### config.mk
export PLATFORM = asap7
export DESIGN_NAME = pkt_rd_sched
export DESIGN_NICKNAME = d
export VERILOG_FILES = /design/src/rtl/pkt_pkg.sv /design/src/rtl/pkt_skid_buf.sv /design/src/rtl/pkt_rd_sched.sv
export SDC_FILE = /design/constraint.sdc
export NUM_CORES = 1
export LEC_CHECK = 0
export BUFFER_PORTS_ARGS = -buffer_cell BUFx2_ASAP7_75t_R
export CAP_MARGIN = 20
export CORE_ASPECT_RATIO = 1.5
export CORE_UTILIZATION = 30
export CORNER = BC
export CTS_BUF_LIST = BUFx4_ASAP7_75t_R
export DETAILED_ROUTE_END_ITERATION = 16
export GPL_TIMING_DRIVEN = 0
export PLACE_DENSITY = 0.6
export SLEW_MARGIN = 0
export SYNTH_ARGS = -nofsm -noshare
export SYNTH_HDL_FRONTEND = slang
export SYNTH_SLANG_ARGS = --single-unit
### constraint.sdc
# times in ps, capacitances in fF
create_clock -name clk -period 540 [get_ports clk]
set_input_delay 27 -clock clk [delete_from_list [all_inputs] [get_ports clk]]
set_output_delay 27 -clock clk [all_outputs]
set_load 3 [all_outputs]
### src/rtl/pkt_pkg.sv
// Shared definitions for the packet read scheduler: FSM encoding, header
// field layout and status counter widths.
package pkt_pkg;

    typedef enum logic [1:0] {
        ST_IDLE  = 2'd0,
        ST_HDR   = 2'd1,
        ST_DATA  = 2'd2,
        ST_FLUSH = 2'd3
    } pkt_state_e;

    localparam int HDR_W       = 32;
    localparam int HDR_TAG_LSB = 24;
    localparam int HDR_TAG_W   = 8;
    localparam int HDR_LEN_LSB = 16;
    localparam int HDR_LEN_W   = 8;
    localparam int HDR_CNT_LSB = 0;
    localparam int HDR_CNT_W   = 16;

    localparam int FRAME_CNT_W   = 16;
    localparam int OVERRUN_CNT_W = 8;

    function automatic logic [HDR_W-1:0] make_hdr(
        input logic [HDR_TAG_W-1:0] tag,
        input logic [HDR_LEN_W-1:0] len8,
        input logic [HDR_CNT_W-1:0] cnt
    );
        logic [HDR_W-1:0] h;
        h = '0;
        h[HDR_TAG_LSB +: HDR_TAG_W] = tag;
        h[HDR_LEN_LSB +: HDR_LEN_W] = len8;
        h[HDR_CNT_LSB +: HDR_CNT_W] = cnt;
        return h;
    endfunction

endpackage

### src/rtl/pkt_skid_buf.sv
// Two-entry output buffer between the read scheduler and the stream port.
// Entry 0 always holds the oldest word, so the output is a plain register.
module pkt_skid_buf #(
    parameter int W = 34
) (
    input  logic         clk,
    input  logic         rst,
    input  logic [W-1:0] in_word,
    input  logic         in_valid,
    output logic         in_ready,
    output logic [W-1:0] out_word,
    output logic         out_valid,
    input  logic         out_ready,
    output logic [1:0]   count
);

    // Handshake: a word moves on either side exactly when valid and ready are
    // both 1 at a rising edge; a producer holding valid keeps its word stable,
    // and ready never depends on valid from the same side.
    logic [W-1:0] mem0;
    logic [W-1:0] mem1;
    logic         push;
    logic         pop;

    assign in_ready  = (count != 2'd2);
    assign out_valid = (count != 2'd0);
    assign out_word  = mem0;
    assign push      = in_valid & in_ready;
    assign pop       = out_valid & out_ready;

    always_ff @(posedge clk or posedge rst) begin
        if (rst) begin
            mem0  <= '0;
            mem1  <= '0;
            count <= 2'd0;
        end else begin
            case ({push, pop})
                2'b10: begin
                    if (count == 2'd0) mem0 <= in_word;
                    else               mem1 <= in_word;
                    count <= count + 2'd1;
                end
                2'b01: begin
                    mem0  <= mem1;
                    count <= count - 2'd1;
                end
                // push blocked when full, so a simultaneous push/pop means count==1
                2'b11: mem0 <= in_word;
                default: ;
            endcase
        end
    end

endmodule

### src/rtl/pkt_rd_sched.sv
// Per-frame read scheduler: on main sync emits a tagged header word, then
// streams len words from the ping-pong buffer through a 2-entry output buffer.
module pkt_rd_sched
    import pkt_pkg::*;
#(
    parameter int         ADDR_W  = 10,
    parameter int         DATA_W  = 32,
    parameter logic [7:0] HDR_TAG = 8'hA5
) (
    input  logic                     clk,
    input  logic                     rst,
    input  logic                     i_msync_n,
    input  logic [ADDR_W:0]          i_pkt_len,
    output logic [ADDR_W-1:0]        o_rd_addr,
    input  logic [DATA_W-1:0]        i_rd_data,
    output logic [DATA_W-1:0]        o_tx_data,
    output logic                     o_tx_valid,
    input  logic                     i_tx_ready,
    output logic                     o_tx_sop,
    output logic                     o_tx_eop,
    output logic                     o_busy,
    output logic [FRAME_CNT_W-1:0]   o_frame_cnt,
    output logic [OVERRUN_CNT_W-1:0] o_overrun_cnt,
    output logic [1:0]               o_dbg_state
);

    pkt_state_e        state;
    logic              msync_q;
    logic              sync;
    logic              pending;
    logic [ADDR_W:0]   len_q;
    logic [ADDR_W:0]   addr_cnt;
    logic              last_addr;
    logic              rd_vld;
    logic              rd_last;
    logic              issue;
    logic              hdr_push;
    logic [7:0]        len8;
    logic [DATA_W-1:0] hdr_word;
    logic [2:0]        occ_next;

    logic              buf_push;
    logic              buf_pop;
    logic              buf_in_ready;
    logic [1:0]        buf_count;
    logic [DATA_W+1:0] buf_in_word;
    logic [DATA_W+1:0] buf_out_word;

    assign sync        = msync_q & ~i_msync_n;
    assign last_addr   = (addr_cnt == len_q - 1'b1);
    assign o_rd_addr   = (state == ST_DATA) ? addr_cnt[ADDR_W-1:0] : '0;
    assign o_dbg_state = state;
    assign o_tx_data   = buf_out_word[DATA_W+1:2];
    assign o_tx_sop    = buf_out_word[1];
    assign o_tx_eop    = buf_out_word[0];

    always_comb begin
        len8        = (len_q > (ADDR_W+1)'(255)) ? 8'hFF : len_q[7:0];
        hdr_word    = DATA_W'(make_hdr(HDR_TAG, len8, o_frame_cnt));
        hdr_push    = (state == ST_HDR) && buf_in_ready;
        buf_push    = hdr_push || rd_vld;
        buf_pop     = o_tx_valid && i_tx_ready;
        buf_in_word = hdr_push ? {hdr_word, 1'b1, (len_q == '0)}
                               : {i_rd_data, 1'b0, rd_last};
        // Occupancy after this edge; a read issued now lands one clk later and
        // must find a free slot even if the consumer stalls then.
        occ_next    = {1'b0, buf_count} + {2'b0, buf_push} - {2'b0, buf_pop};
        issue       = 1'b0;
        if (state == ST_HDR)
            issue = hdr_push && (len_q != '0) && (occ_next <= 3'd1);
        else if (state == ST_DATA)
            issue = (occ_next <= 3'd1);
    end

    always_ff @(posedge clk or posedge rst) begin
        if (rst) begin
            state         <= ST_IDLE;
            msync_q       <= 1'b1;
            pending       <= 1'b0;
            len_q         <= '0;
            addr_cnt      <= '0;
            rd_vld        <= 1'b0;
            rd_last       <= 1'b0;
            o_busy        <= 1'b0;
            o_frame_cnt   <= '0;
            o_overrun_cnt <= '0;
        end else begin
            msync_q <= i_msync_n;
            rd_vld  <= issue;
            rd_last <= issue && last_addr;
            if (issue) addr_cnt <= addr_cnt + 1'b1;

            if (sync && state != ST_IDLE) begin
                pending <= 1'b1;
                if (o_overrun_cnt != 8'hFF) o_overrun_cnt <= o_overrun_cnt + 8'd1;
            end

            case (state)
                ST_IDLE: begin
                    if (sync || pending) begin
                        len_q       <= i_pkt_len;
                        o_frame_cnt <= o_frame_cnt + 16'd1;
                        pending     <= 1'b0;
                        addr_cnt    <= '0;
                        o_busy      <= 1'b1;
                        state       <= ST_HDR;
                    end
                end
                ST_HDR: begin
                    // Address 0 is already on the bus here, so the first read
                    // rides along with the header and the stream has no gap.
                    if (hdr_push) begin
                        if (len_q == '0) begin
                            o_busy <= 1'b0;
                            state  <= ST_IDLE;
                        end else if (issue && last_addr) begin
                            state <= ST_FLUSH;
                        end else begin
                            state <= ST_DATA;
                        end
                    end
                end
                ST_DATA: begin
                    if (issue && last_addr) state <= ST_FLUSH;
                end
                ST_FLUSH: begin
                    if (buf_count == 2'd0 && !rd_vld) begin
                        o_busy <= 1'b0;
                        state  <= ST_IDLE;
                    end
                end
                default: state <= ST_IDLE;
            endcase
        end
    end

    pkt_skid_buf #(
        .W(DATA_W + 2)
    ) u_skid (
        .clk       (clk),
        .rst       (rst),
        .in_word   (buf_in_word),
        .in_valid  (buf_push),
        .in_ready  (buf_in_ready),
        .out_word  (buf_out_word),
        .out_valid (o_tx_valid),
        .out_ready (i_tx_ready),
        .count     (buf_count)
    );

endmodule

==> results of run 1 <==
==> routing by layer <==
metal	GRT usage, %	vias up	part of all wire (%)
M1	-	2767	-
M2	14.9	4180	37
M3	14.8	334	51
M4	2.66	77	7.9
M5	2.33	0	3.6
M6	0	0	0
M7	0	-	0
==> final cells by class <==
type / instances / share of cell area (%)
clock buffers: 20 / 1.64
clock inverters: 11 / 0.575
plain buffers: 45 / 2.78
inverters: 88 / 3.13
flip-flops and latches: 123 / 37.5
multi-input cells: 396 / 35.6
tie cells: 123 / 4.33
repair buffers: 175 / 10.7
well taps: 162 / 3.80
==> flip-flops by register name (all words and copies together) (netlist names), 2 cells and up <==
signal           flops
addr_cnt            11
o_overrun_cnt        8
u_skid.count         2
o_dbg_state          2
u_skid.mem1         34
len_q               11
o_frame_cnt         16
u_skid.out_word     34
==> cell families after synthesis <==
family	Yosys count	synth area share, %
AOI/OAI and AO/OA	210	25.2
and+or+nand+nor	153	14.4
buffers and inverters	133	7.45
DFF	123	47.5
xor gates and xnor gates	33	5.40
other	1	0.0445
==> worst paths after layout <==
check | from | endpoint | cells after the start
min in group asynchronous | rst | o_frame_cnt[8]$_DFFE_PP0P_ | 4
max in group asynchronous | rst | u_skid.mem1[26]$_DFFE_PP0P_ | 5
setup reg to reg | len_q[3]$_DFFE_PP0P_ | addr_cnt[9]$_DFF_PP0_ | 6
setup / recovery | len_q[3]$_DFFE_PP0P_ | addr_cnt[9]$_DFF_PP0_ | 6
hold reg to reg | u_skid.mem1[18]$_DFFE_PP0P_ | u_skid.mem1[18]$_DFFE_PP0P_ | 1
hold / removal | i_rd_data[17] | u_skid.mem1[19]$_DFFE_PP0P_ | 4
==> report_power, final <==
| part | switching, mW | total [mW] | internal (mW) |
|---|---|---|---|
| registers | 0.122 | 0.668 | 0.546 |
| clock network | 0.130 | 0.225 | 0.0954 |
| logic | 0.524 | 0.991 | 0.468 |
==> placed cells by master (no fill, tap or decap), drive strengths merged <==
cell         n
AOI21       38
XNOR2       25
TIEHI      123
INV         99
OA211       54
AND4         6
OA22         1
AO32         2
NOR2        16
AO21        39
OR2          8
AOI211      18
OR3         26
OR5          7
AND3        23
AO221       14
BUF        240
OAI22        1
XOR2         8
AO211        1
NAND2       42
OA21        23
AND5         5
OAI21       18
AO31         1
DFFASRHQN  123
AND2        15
OR4          5
==> worst max-delay path, cell delays in order (launching register included) <==
cell and delay, ps:
DFFASRHQNx1 60, AND5x2 41, AND4x2 27, AND2x2 22, OR5x1 41, OR5x1 39, AOI21x1 10
==> impl_metrics.ini, run 1 <==
[run_status]
status = complete, no violations

[cts]
clk_latency_ps = 56
clkSinkCount = 123
cts_resized = 0
cts_setup_buffers = 0
path_clk_slew_ps = 16
cts_tree = done
h-tree-depth = 4
root_buffer = BUFx4
ctsHoldBuffers = 48
cts-buffers-inserted = 17
cts_buffer_depth = 2

[global_route]
grt_pass1_wl_um = 3600
grt_max_degree = 47
overflow = 0
track_usage_pct = 7.09
grt_pass1_vias = 6835

[sta]
relSlewSlack_pct = 54.8
hold_violations = 0
fin_hold_ws_ps = 4.00
fin_skew_ps = 3.60
tightestPinTransition_ps = 145
fmax_ghz = 3.91
final.period_utilization_pct = 47.3
rsz0062_at_grt = false
post-route-min-period_ps = 255
setup_viol = 0
slew_viol_final = 0
setup_tns_ps = 0
setup_slack_ps = 285

[logic_synthesis]
synth_area_leaders = DFFASRHQNx1 47%, OA211x2 6.4%, AOI21x1 4.5%, XNOR2x2 3.9%, INVx1 3.9%
yosys.area.top_type = DFFASRHQNx1
ys_warn_count = 1
ys.flop_type = DFFASRHQNx1
netlist_instances = 653
synth_most_common_cell = DFFASRHQNx1
yosys_register_bits = 123
async_reset_ff_share_pct = 100
syn_area_per_cell_um2 = 0.150
synth_top_area_share_pct = 47.5
ys_seq_area_share_pct = 47.5
syn_area_um2 = 98.2
ys_types = 36
ys_top_cells_by_count = 123 x DFFASRHQNx1, 87 x INVx1, 54 x OA211x2

[final_layout]
area_growth_pct = 26.6
diodes = 0
design_area_um2 = 124
drive_gt1_share_pct = 40.0
nets = 1016
finalNonFillerCells = 1143
multiInputGateArea_um2 = 44.2
fillers = 1679
layout.area.seq_um2 = 46.6
post-route-util_pct = 38.6

[floorplanning]
die_height_um = 24.2
num_io_pins = 119
core_um2 = 322
dieArea_um2 = 405
num_rows = 81
fp.dieW_um = 16.8
initial_core_util_pct = 30.5

[worst_setup_path]
start_kind = flip-flop
endpoint_kind = flip-flop
cp.required_ps = 582
crit_fanout = 10
crit_arrival_ps = 297
regToRegSetupSlack_ps = 285
path_class = reg2reg

[placed_design]
dpl.hpwl_um = 1790
numPortBuffers = 118
dp.cells = 1057
place.gp.congestion = 0.543
dp_slack_ps = 287
dpl-instance-area_um2 = 118

[drt]
m4_length_um = 187
routed_wl_um = 2360
drt_iter0_drc = 167
wl_per_cell_um = 2.07
ant_nets = 0
m2_length_um = 878
drt_pass1_iterations = 4
vias = 7358
drt-vias-per-instance = 6.44
drcViolationCount = 0
wl_m3_um = 1210

[power_and_ir_drop]
irDropWorstVdd_mv = 3.40
p_leak_nw = 59.0
power.total_mw = 1.89
power_density_nw_per_um2 = 15200

[flow_run]
drv.max_cap_violation_count = 0

[worst_hold_path]
hold_class = in2reg
(Power assumes the default switching activity.)
==> run 2, diff against run 1 <==
==> constraint.sdc (replaced) <==
# times in ps, capacitances in fF
create_clock -name clk -period 240 [get_ports clk]
set_input_delay 12 -clock clk [delete_from_list [all_inputs] [get_ports clk]]
set_output_delay 12 -clock clk [all_outputs]
set_load 3 [all_outputs]
==> impl_metrics.ini, run 2 (same netlist as run 1, synthesis figures left out) <==
[global_route]
track_usage_pct = 7.42
grt_pass1_wl_um = 3790
grt_max_degree = 56
grt_pass1_vias = 7149
overflow = 0

[cts]
clkSinkCount = 123
root_buffer = BUFx4
h-tree-depth = 4
cts_tree = done
path_clk_slew_ps = 16
cts-buffers-inserted = 17
clk_latency_ps = 57
cts_buffer_depth = 2

[sta]
fin_hold_ws_ps = 4.75
hold_violations = 0
setup_viol = 0
fmax_ghz = 4.25
slew_viol_final = 0
fin_skew_ps = 4.76
setup_slack_ps = 4.63
post-route-min-period_ps = 235
final.period_utilization_pct = 98.1
relSlewSlack_pct = 68.2
tightestPinTransition_ps = 102
rsz0062_at_grt = true

[final_layout]
final_common_cell = BUFx2
area_growth_pct = 32.7
finalNonFillerCells = 1218
nets = 1090
fillers = 1687
mostFrequentLayoutCells = 264 x BUFx2, 123 x DFFASRHQNx1, 123 x TIEHIx1
diodes = 0
drive_gt1_share_pct = 44.4

[placed_design]
numPortBuffers = 118
dpl.hpwl_um = 1800
dp.cells = 1057
dp_slack_ps = -12.3
place.gp.congestion = 0.540

[floorplanning]
die_height_um = 24.2
initial_core_util_pct = 30.5
dieArea_um2 = 405
core_um2 = 322
num_rows = 81
fp.dieW_um = 16.8
num_io_pins = 119

[power_and_ir_drop]
power_density_nw_per_um2 = 33600
p_leak_nw = 63.9
irDropWorstVdd_mv = 7.04
power.total_mw = 4.38

[worst_hold_path]
hold_class = in2reg

[worst_setup_path]
start_kind = flip-flop
endpoint_kind = flip-flop
path_class = reg2reg
cp.required_ps = 283
path_delay_family = simple AND/OR/NAND/NOR gates
crit_arrival_ps = 278
crit_buf_inv = 3
crit_path_cell_trace = BUFx6f, INVx1, BUFx3, AND2x2, AOI21x1, OR5x1, OR5x1, AOI21x1
max_stage_delay_ps = 44
crit_fanout = 10
cpMaxStageDelayCell = DFFASRHQNx1

[drt]
drcViolationCount = 0
drt-vias-per-instance = 6.21
drt_iter0_drc = 210
ant_nets = 0
routed_wl_um = 2440
wl_m3_um = 1280
m2_length_um = 895
wl_per_cell_um = 2.00
vias = 7569
drt_pass1_iterations = 4
m4_length_um = 167

[run_status]
status = complete, no violations

[flow_run]
drv.max_cap_violation_count = 0
run 2: changes by cell type in the layout (fill, tap and decap cells not counted), moves of 2 or more:
cell,before,now
BUFx6f,2,4
BUFx2,214,264
INVx2,8,10
BUFx4f,0,2
BUFx3,2,22
INVx3,4,2
run 2: repair_timing:
item / 4_1_cts / 5_1_grt
endpoints found under the setup margin: 36 / 49
setup buffers: 9 / 6
hold buffers: 106 / 8
gates resized for setup: 4 / 13
pin swaps: 2 / 5
hold endpoints to repair: 94 / 8
run 2: area by class of cell:
cell class / instances / area, um2 / share of cell area [%]
buffer: 45 / 3.76 / 2.89
clock buffer: 21 / 2.14 / 1.64
clock inverter: 11 / 0.685 / 0.526
inverter: 88 / 3.89 / 2.99
multi-input combinational: 396 / 44.3 / 34.0
sequential: 123 / 46.6 / 35.8
tap: 162 / 4.72 / 3.62
tie: 123 / 5.38 / 4.13
timing repair buffer: 249 / 18.9 / 14.5
run 2: layer usage:
| layer | global-route usage, % | part of all wire, % |
|---|---|---|
| M2 | 15.5 | 37 |
| M3 | 15.8 | 52 |
| M4 | 2.36 | 6.8 |
| M5 | 2.54 | 4.0 |
| M6 | 0 | 0 |
| M7 | 0 | 0 |
run 2: per-stage QoR:
| step | setup TNS, ps | util (%) | cell area [um2] |
|---|---|---|---|
| after floorplan | 0 | - | 104 |
| after global placement | -102 | 36.3 | 117 |
| after detailed placement | -103 | 36.5 | 118 |
| after CTS | -7.93 | 40.0 | 129 |
| after global routing | -1.27 | 40.4 | 130 |
| final | 0 | 40.4 | 130 |
run 2: worst paths after layout:
check / start / end / slack, ps / depth (start not counted)
max in group asynchronous: rst / o_overrun_cnt[2]$_DFFE_PP0P_ / 167 / 7
worst min-delay path: i_msync_n / msync_q$_DFF_PP1_ / 5 / 5
worst max register to register: o_dbg_state[1]$_DFFE_PP0P_ / addr_cnt[9]$_DFF_PP0_ / 5 / 8
worst max-delay path: o_dbg_state[1]$_DFFE_PP0P_ / addr_cnt[9]$_DFF_PP0_ / 5 / 8
min in group asynchronous: rst / msync_q$_DFF_PP1_ / 7 / 6
worst min register to register: u_skid.mem1[21]$_DFFE_PP0P_ / u_skid.mem1[21]$_DFFE_PP0P_ / 38 / 1
run 2: power breakdown:
group | switching (mW) | internal [mW] | leakage, nW | total (mW)
Clock | 0.291 | 0.223 | 2.01 | 0.514
Sequential | 0.256 | 1.23 | 14.5 | 1.48
Combinational | 1.23 | 1.15 | 47.4 | 2.38
run 2: tightest hold or removal path: stages:
cell and delay (ps):
BUFx2 10, BUFx2 12, BUFx2 12, BUFx2 13, BUFx2 14
==> run 3, diff against run 2 <==
--- a/config.mk
+++ b/config.mk
@@ -7,13 +7,16 @@
 export LEC_CHECK = 0
 export BUFFER_PORTS_ARGS = -buffer_cell BUFx2_ASAP7_75t_R
 export CAP_MARGIN = 20
+export CELL_PAD_IN_SITES_DETAIL_PLACEMENT = 1
+export CELL_PAD_IN_SITES_GLOBAL_PLACEMENT = 2
 export CORE_ASPECT_RATIO = 1.5
 export CORE_UTILIZATION = 30
 export CORNER = BC
-export CTS_BUF_LIST = BUFx4_ASAP7_75t_R
+export CTS_BUF_LIST = BUFx8_ASAP7_75t_R BUFx16f_ASAP7_75t_R
 export DETAILED_ROUTE_END_ITERATION = 16
 export GPL_TIMING_DRIVEN = 0
-export PLACE_DENSITY = 0.6
+export PLACE_DENSITY = 0.77
+export SETUP_SLACK_MARGIN = 40.0
 export SLEW_MARGIN = 0
 export SYNTH_ARGS = -nofsm -noshare
 export SYNTH_HDL_FRONTEND = slang
==> impl_metrics.ini, run 3 (same netlist as run 1, synthesis figures left out) <==
[worst_setup_path]
regToRegStartpoint = o_dbg_state[0]$_DFFE_PP0P_
cp.required_ps = 284
critPathLaunch = o_dbg_state[0]$_DFFE_PP0P_
crit_fanout = 4
path_class = reg2reg
rr_worst_depth = 9
crit_arrival_ps = 275
endpoint_kind = flip-flop
crit_path_end = addr_cnt[9]$_DFF_PP0_
regToRegSetupSlack_ps = 9
start_kind = flip-flop
r2r-end = addr_cnt[9]$_DFF_PP0_

[floorplanning]
initial_core_util_pct = 30.5
dieArea_um2 = 405
num_io_pins = 119
die_height_um = 24.2
core_um2 = 322
fp.dieW_um = 16.8
num_rows = 81

[final_layout]
nets = 1165
final_common_cell = BUFx2
mostFrequentLayoutCells = 234 x BUFx2, 123 x DFFASRHQNx1, 123 x TIEHIx1
drive_gt1_share_pct = 49.9
area_growth_pct = 50.3
diodes = 0

[power_and_ir_drop]
p_comb_share_pct = 54.1
power.switching_mw = 2.06
seqPwrFrac_pct = 26.5
p_leak_nw = 86.5
p_int_mw = 3.49
swShare_pct = 37.1
irDropWorstVdd_mv = 8.47
power_frac_clock_pct = 19.4
power_density_nw_per_um2 = 37500

[sta]
hold_violations = 0
rsz0062_at_grt = true
fin_hold_ws_ps = 3.01
final.period_utilization_pct = 96.4
fmax_ghz = 4.32
tightestPinTransition_ps = 114
setup_viol = 0
fin_skew_ps = 5.57
slew_viol_final = 0
setup_slack_ps = 8.57
relSlewSlack_pct = 64.4
post-route-min-period_ps = 231

[placed_design]
numPortBuffers = 118
dpl.hpwl_um = 1900
place.gp.congestion = 0.550
dp_slack_ps = -7.37

[cts]
cts-buffers-inserted = 17
clk_latency_ps = 60
path_clk_slew_ps = 9
h-tree-depth = 4
cts_tree = done
clkSinkCount = 123
root_buffer = BUFx8
cts_buffer_depth = 2

[global_route]
grt_max_degree = 53
overflow = 0
grt_pass1_wl_um = 4280
track_usage_pct = 8.49
grt_pass1_vias = 8037

[drt]
wl_per_cell_um = 2.15
vias = 8059
ant_nets = 0
drt-vias-per-instance = 6.23
drt_iter0_drc = 126
drt_pass1_iterations = 4
drcViolationCount = 0
routed_wl_um = 2780

[worst_hold_path]
hold_class = in2reg

[flow_run]
drv.max_cap_violation_count = 0

[run_status]
status = complete, no violations
[run 3: cell types whose count changed in the layout (fill, tap and decap cells not counted), sizes merged]
cell | previous run | this run
BUF | 315 | 386
INV | 99 | 103
[run 3: per-stage QoR]
stage / util (%) / cell area (um2) / instances / setup TNS, ps / power, mW
final: 45.8 / 148 / 1293 / 0 / 5.54
after global routing: 45.8 / 148 / 1293 / 0 / 5.74
after CTS: 45.0 / 145 / 1279 / 0 / 5.48
after detailed placement: 36.8 / 119 / 1057 / -18.2 / 3.84
after global placement: 36.6 / 118 / 1055 / -17.1 / 3.82
after floorplan: - / 105 / 775 / 0 / 3.36
[run 3: metal layers]
| metal | share of wire (%) | routed length (um) | vias to the layer above | GRT usage [%] |
|---|---|---|---|---|
| M3 | 56 | 1570 | 345 | 19.5 |
| M5 | 3.6 | 99 | 2 | 2.82 |
| M7 | 0 | 0 | - | 0 |
| M4 | 6.0 | 166 | 91 | 2.32 |
| M2 | 34 | 950 | 4554 | 16.3 |
| M1 | - | - | 3067 | - |
| M6 | 0 | 0 | 0 | 0 |
[run 3: critical path: stages (launching register included)]
cell	delay [ps]
DFFASRHQNx1	42
BUFx6f	17
BUFx6f	13
BUFx6f	13
INVx4	5
AND4x1	27
AOI21x1	14
OR5x1	38
OR5x1	36
AOI21x1	11
[run 3: area by class of cell]
class	count	area (um2)
Inverter	88	3.99
Tap cell	162	4.72
Sequential cell	123	46.6
Tie cell	123	5.38
Buffer	45	6.40
Clock inverter	15	1.18
Timing Repair Buffer	324	28.3
Multi-Input combinational cell	396	45.7
Fill cell	2117	175
Clock buffer	17	5.31
[run 3: timing repair]
item | 4_1_cts | 5_1_grt
hold buffers | 117 | 0
setup buffers | 60 | 12
hold endpoints to repair | 106 | 0
cloned | 13 | 2
gates resized for setup | 127 | 27
endpoints found under the setup margin | 98 | 115
pin swaps | 78 | 50
[run 3: power groups by stage]
stage	clock, mW	sequential, mW	combinational, mW
2_1_floorplan	0	1.49	1.87
3_5_place_dp	0	1.53	2.30
3_3_place_gp	0	1.53	2.29
6_report	1.08	1.47	3.00
5_1_grt	1.12	1.49	3.13
4_1_cts	1.09	1.47	2.92
[run 3: how the worst min path moves through the flow]
stage / startpoint / end / slack [ps] / depth (start not counted)
finish: i_pkt_len[4] / len_q[4]$_DFFE_PP0P_ / 3 / 5
global route: i_pkt_len[4] / len_q[4]$_DFFE_PP0P_ / 1 / 5
CTS: i_pkt_len[4] / len_q[4]$_DFFE_PP0P_ / 0.03 / 5
detailed placement: i_msync_n / msync_q$_DFF_PP1_ / 16 / 1
global placement: i_msync_n / msync_q$_DFF_PP1_ / 16 / 1
floorplan: i_msync_n / msync_q$_DFF_PP1_ / 2 / 0
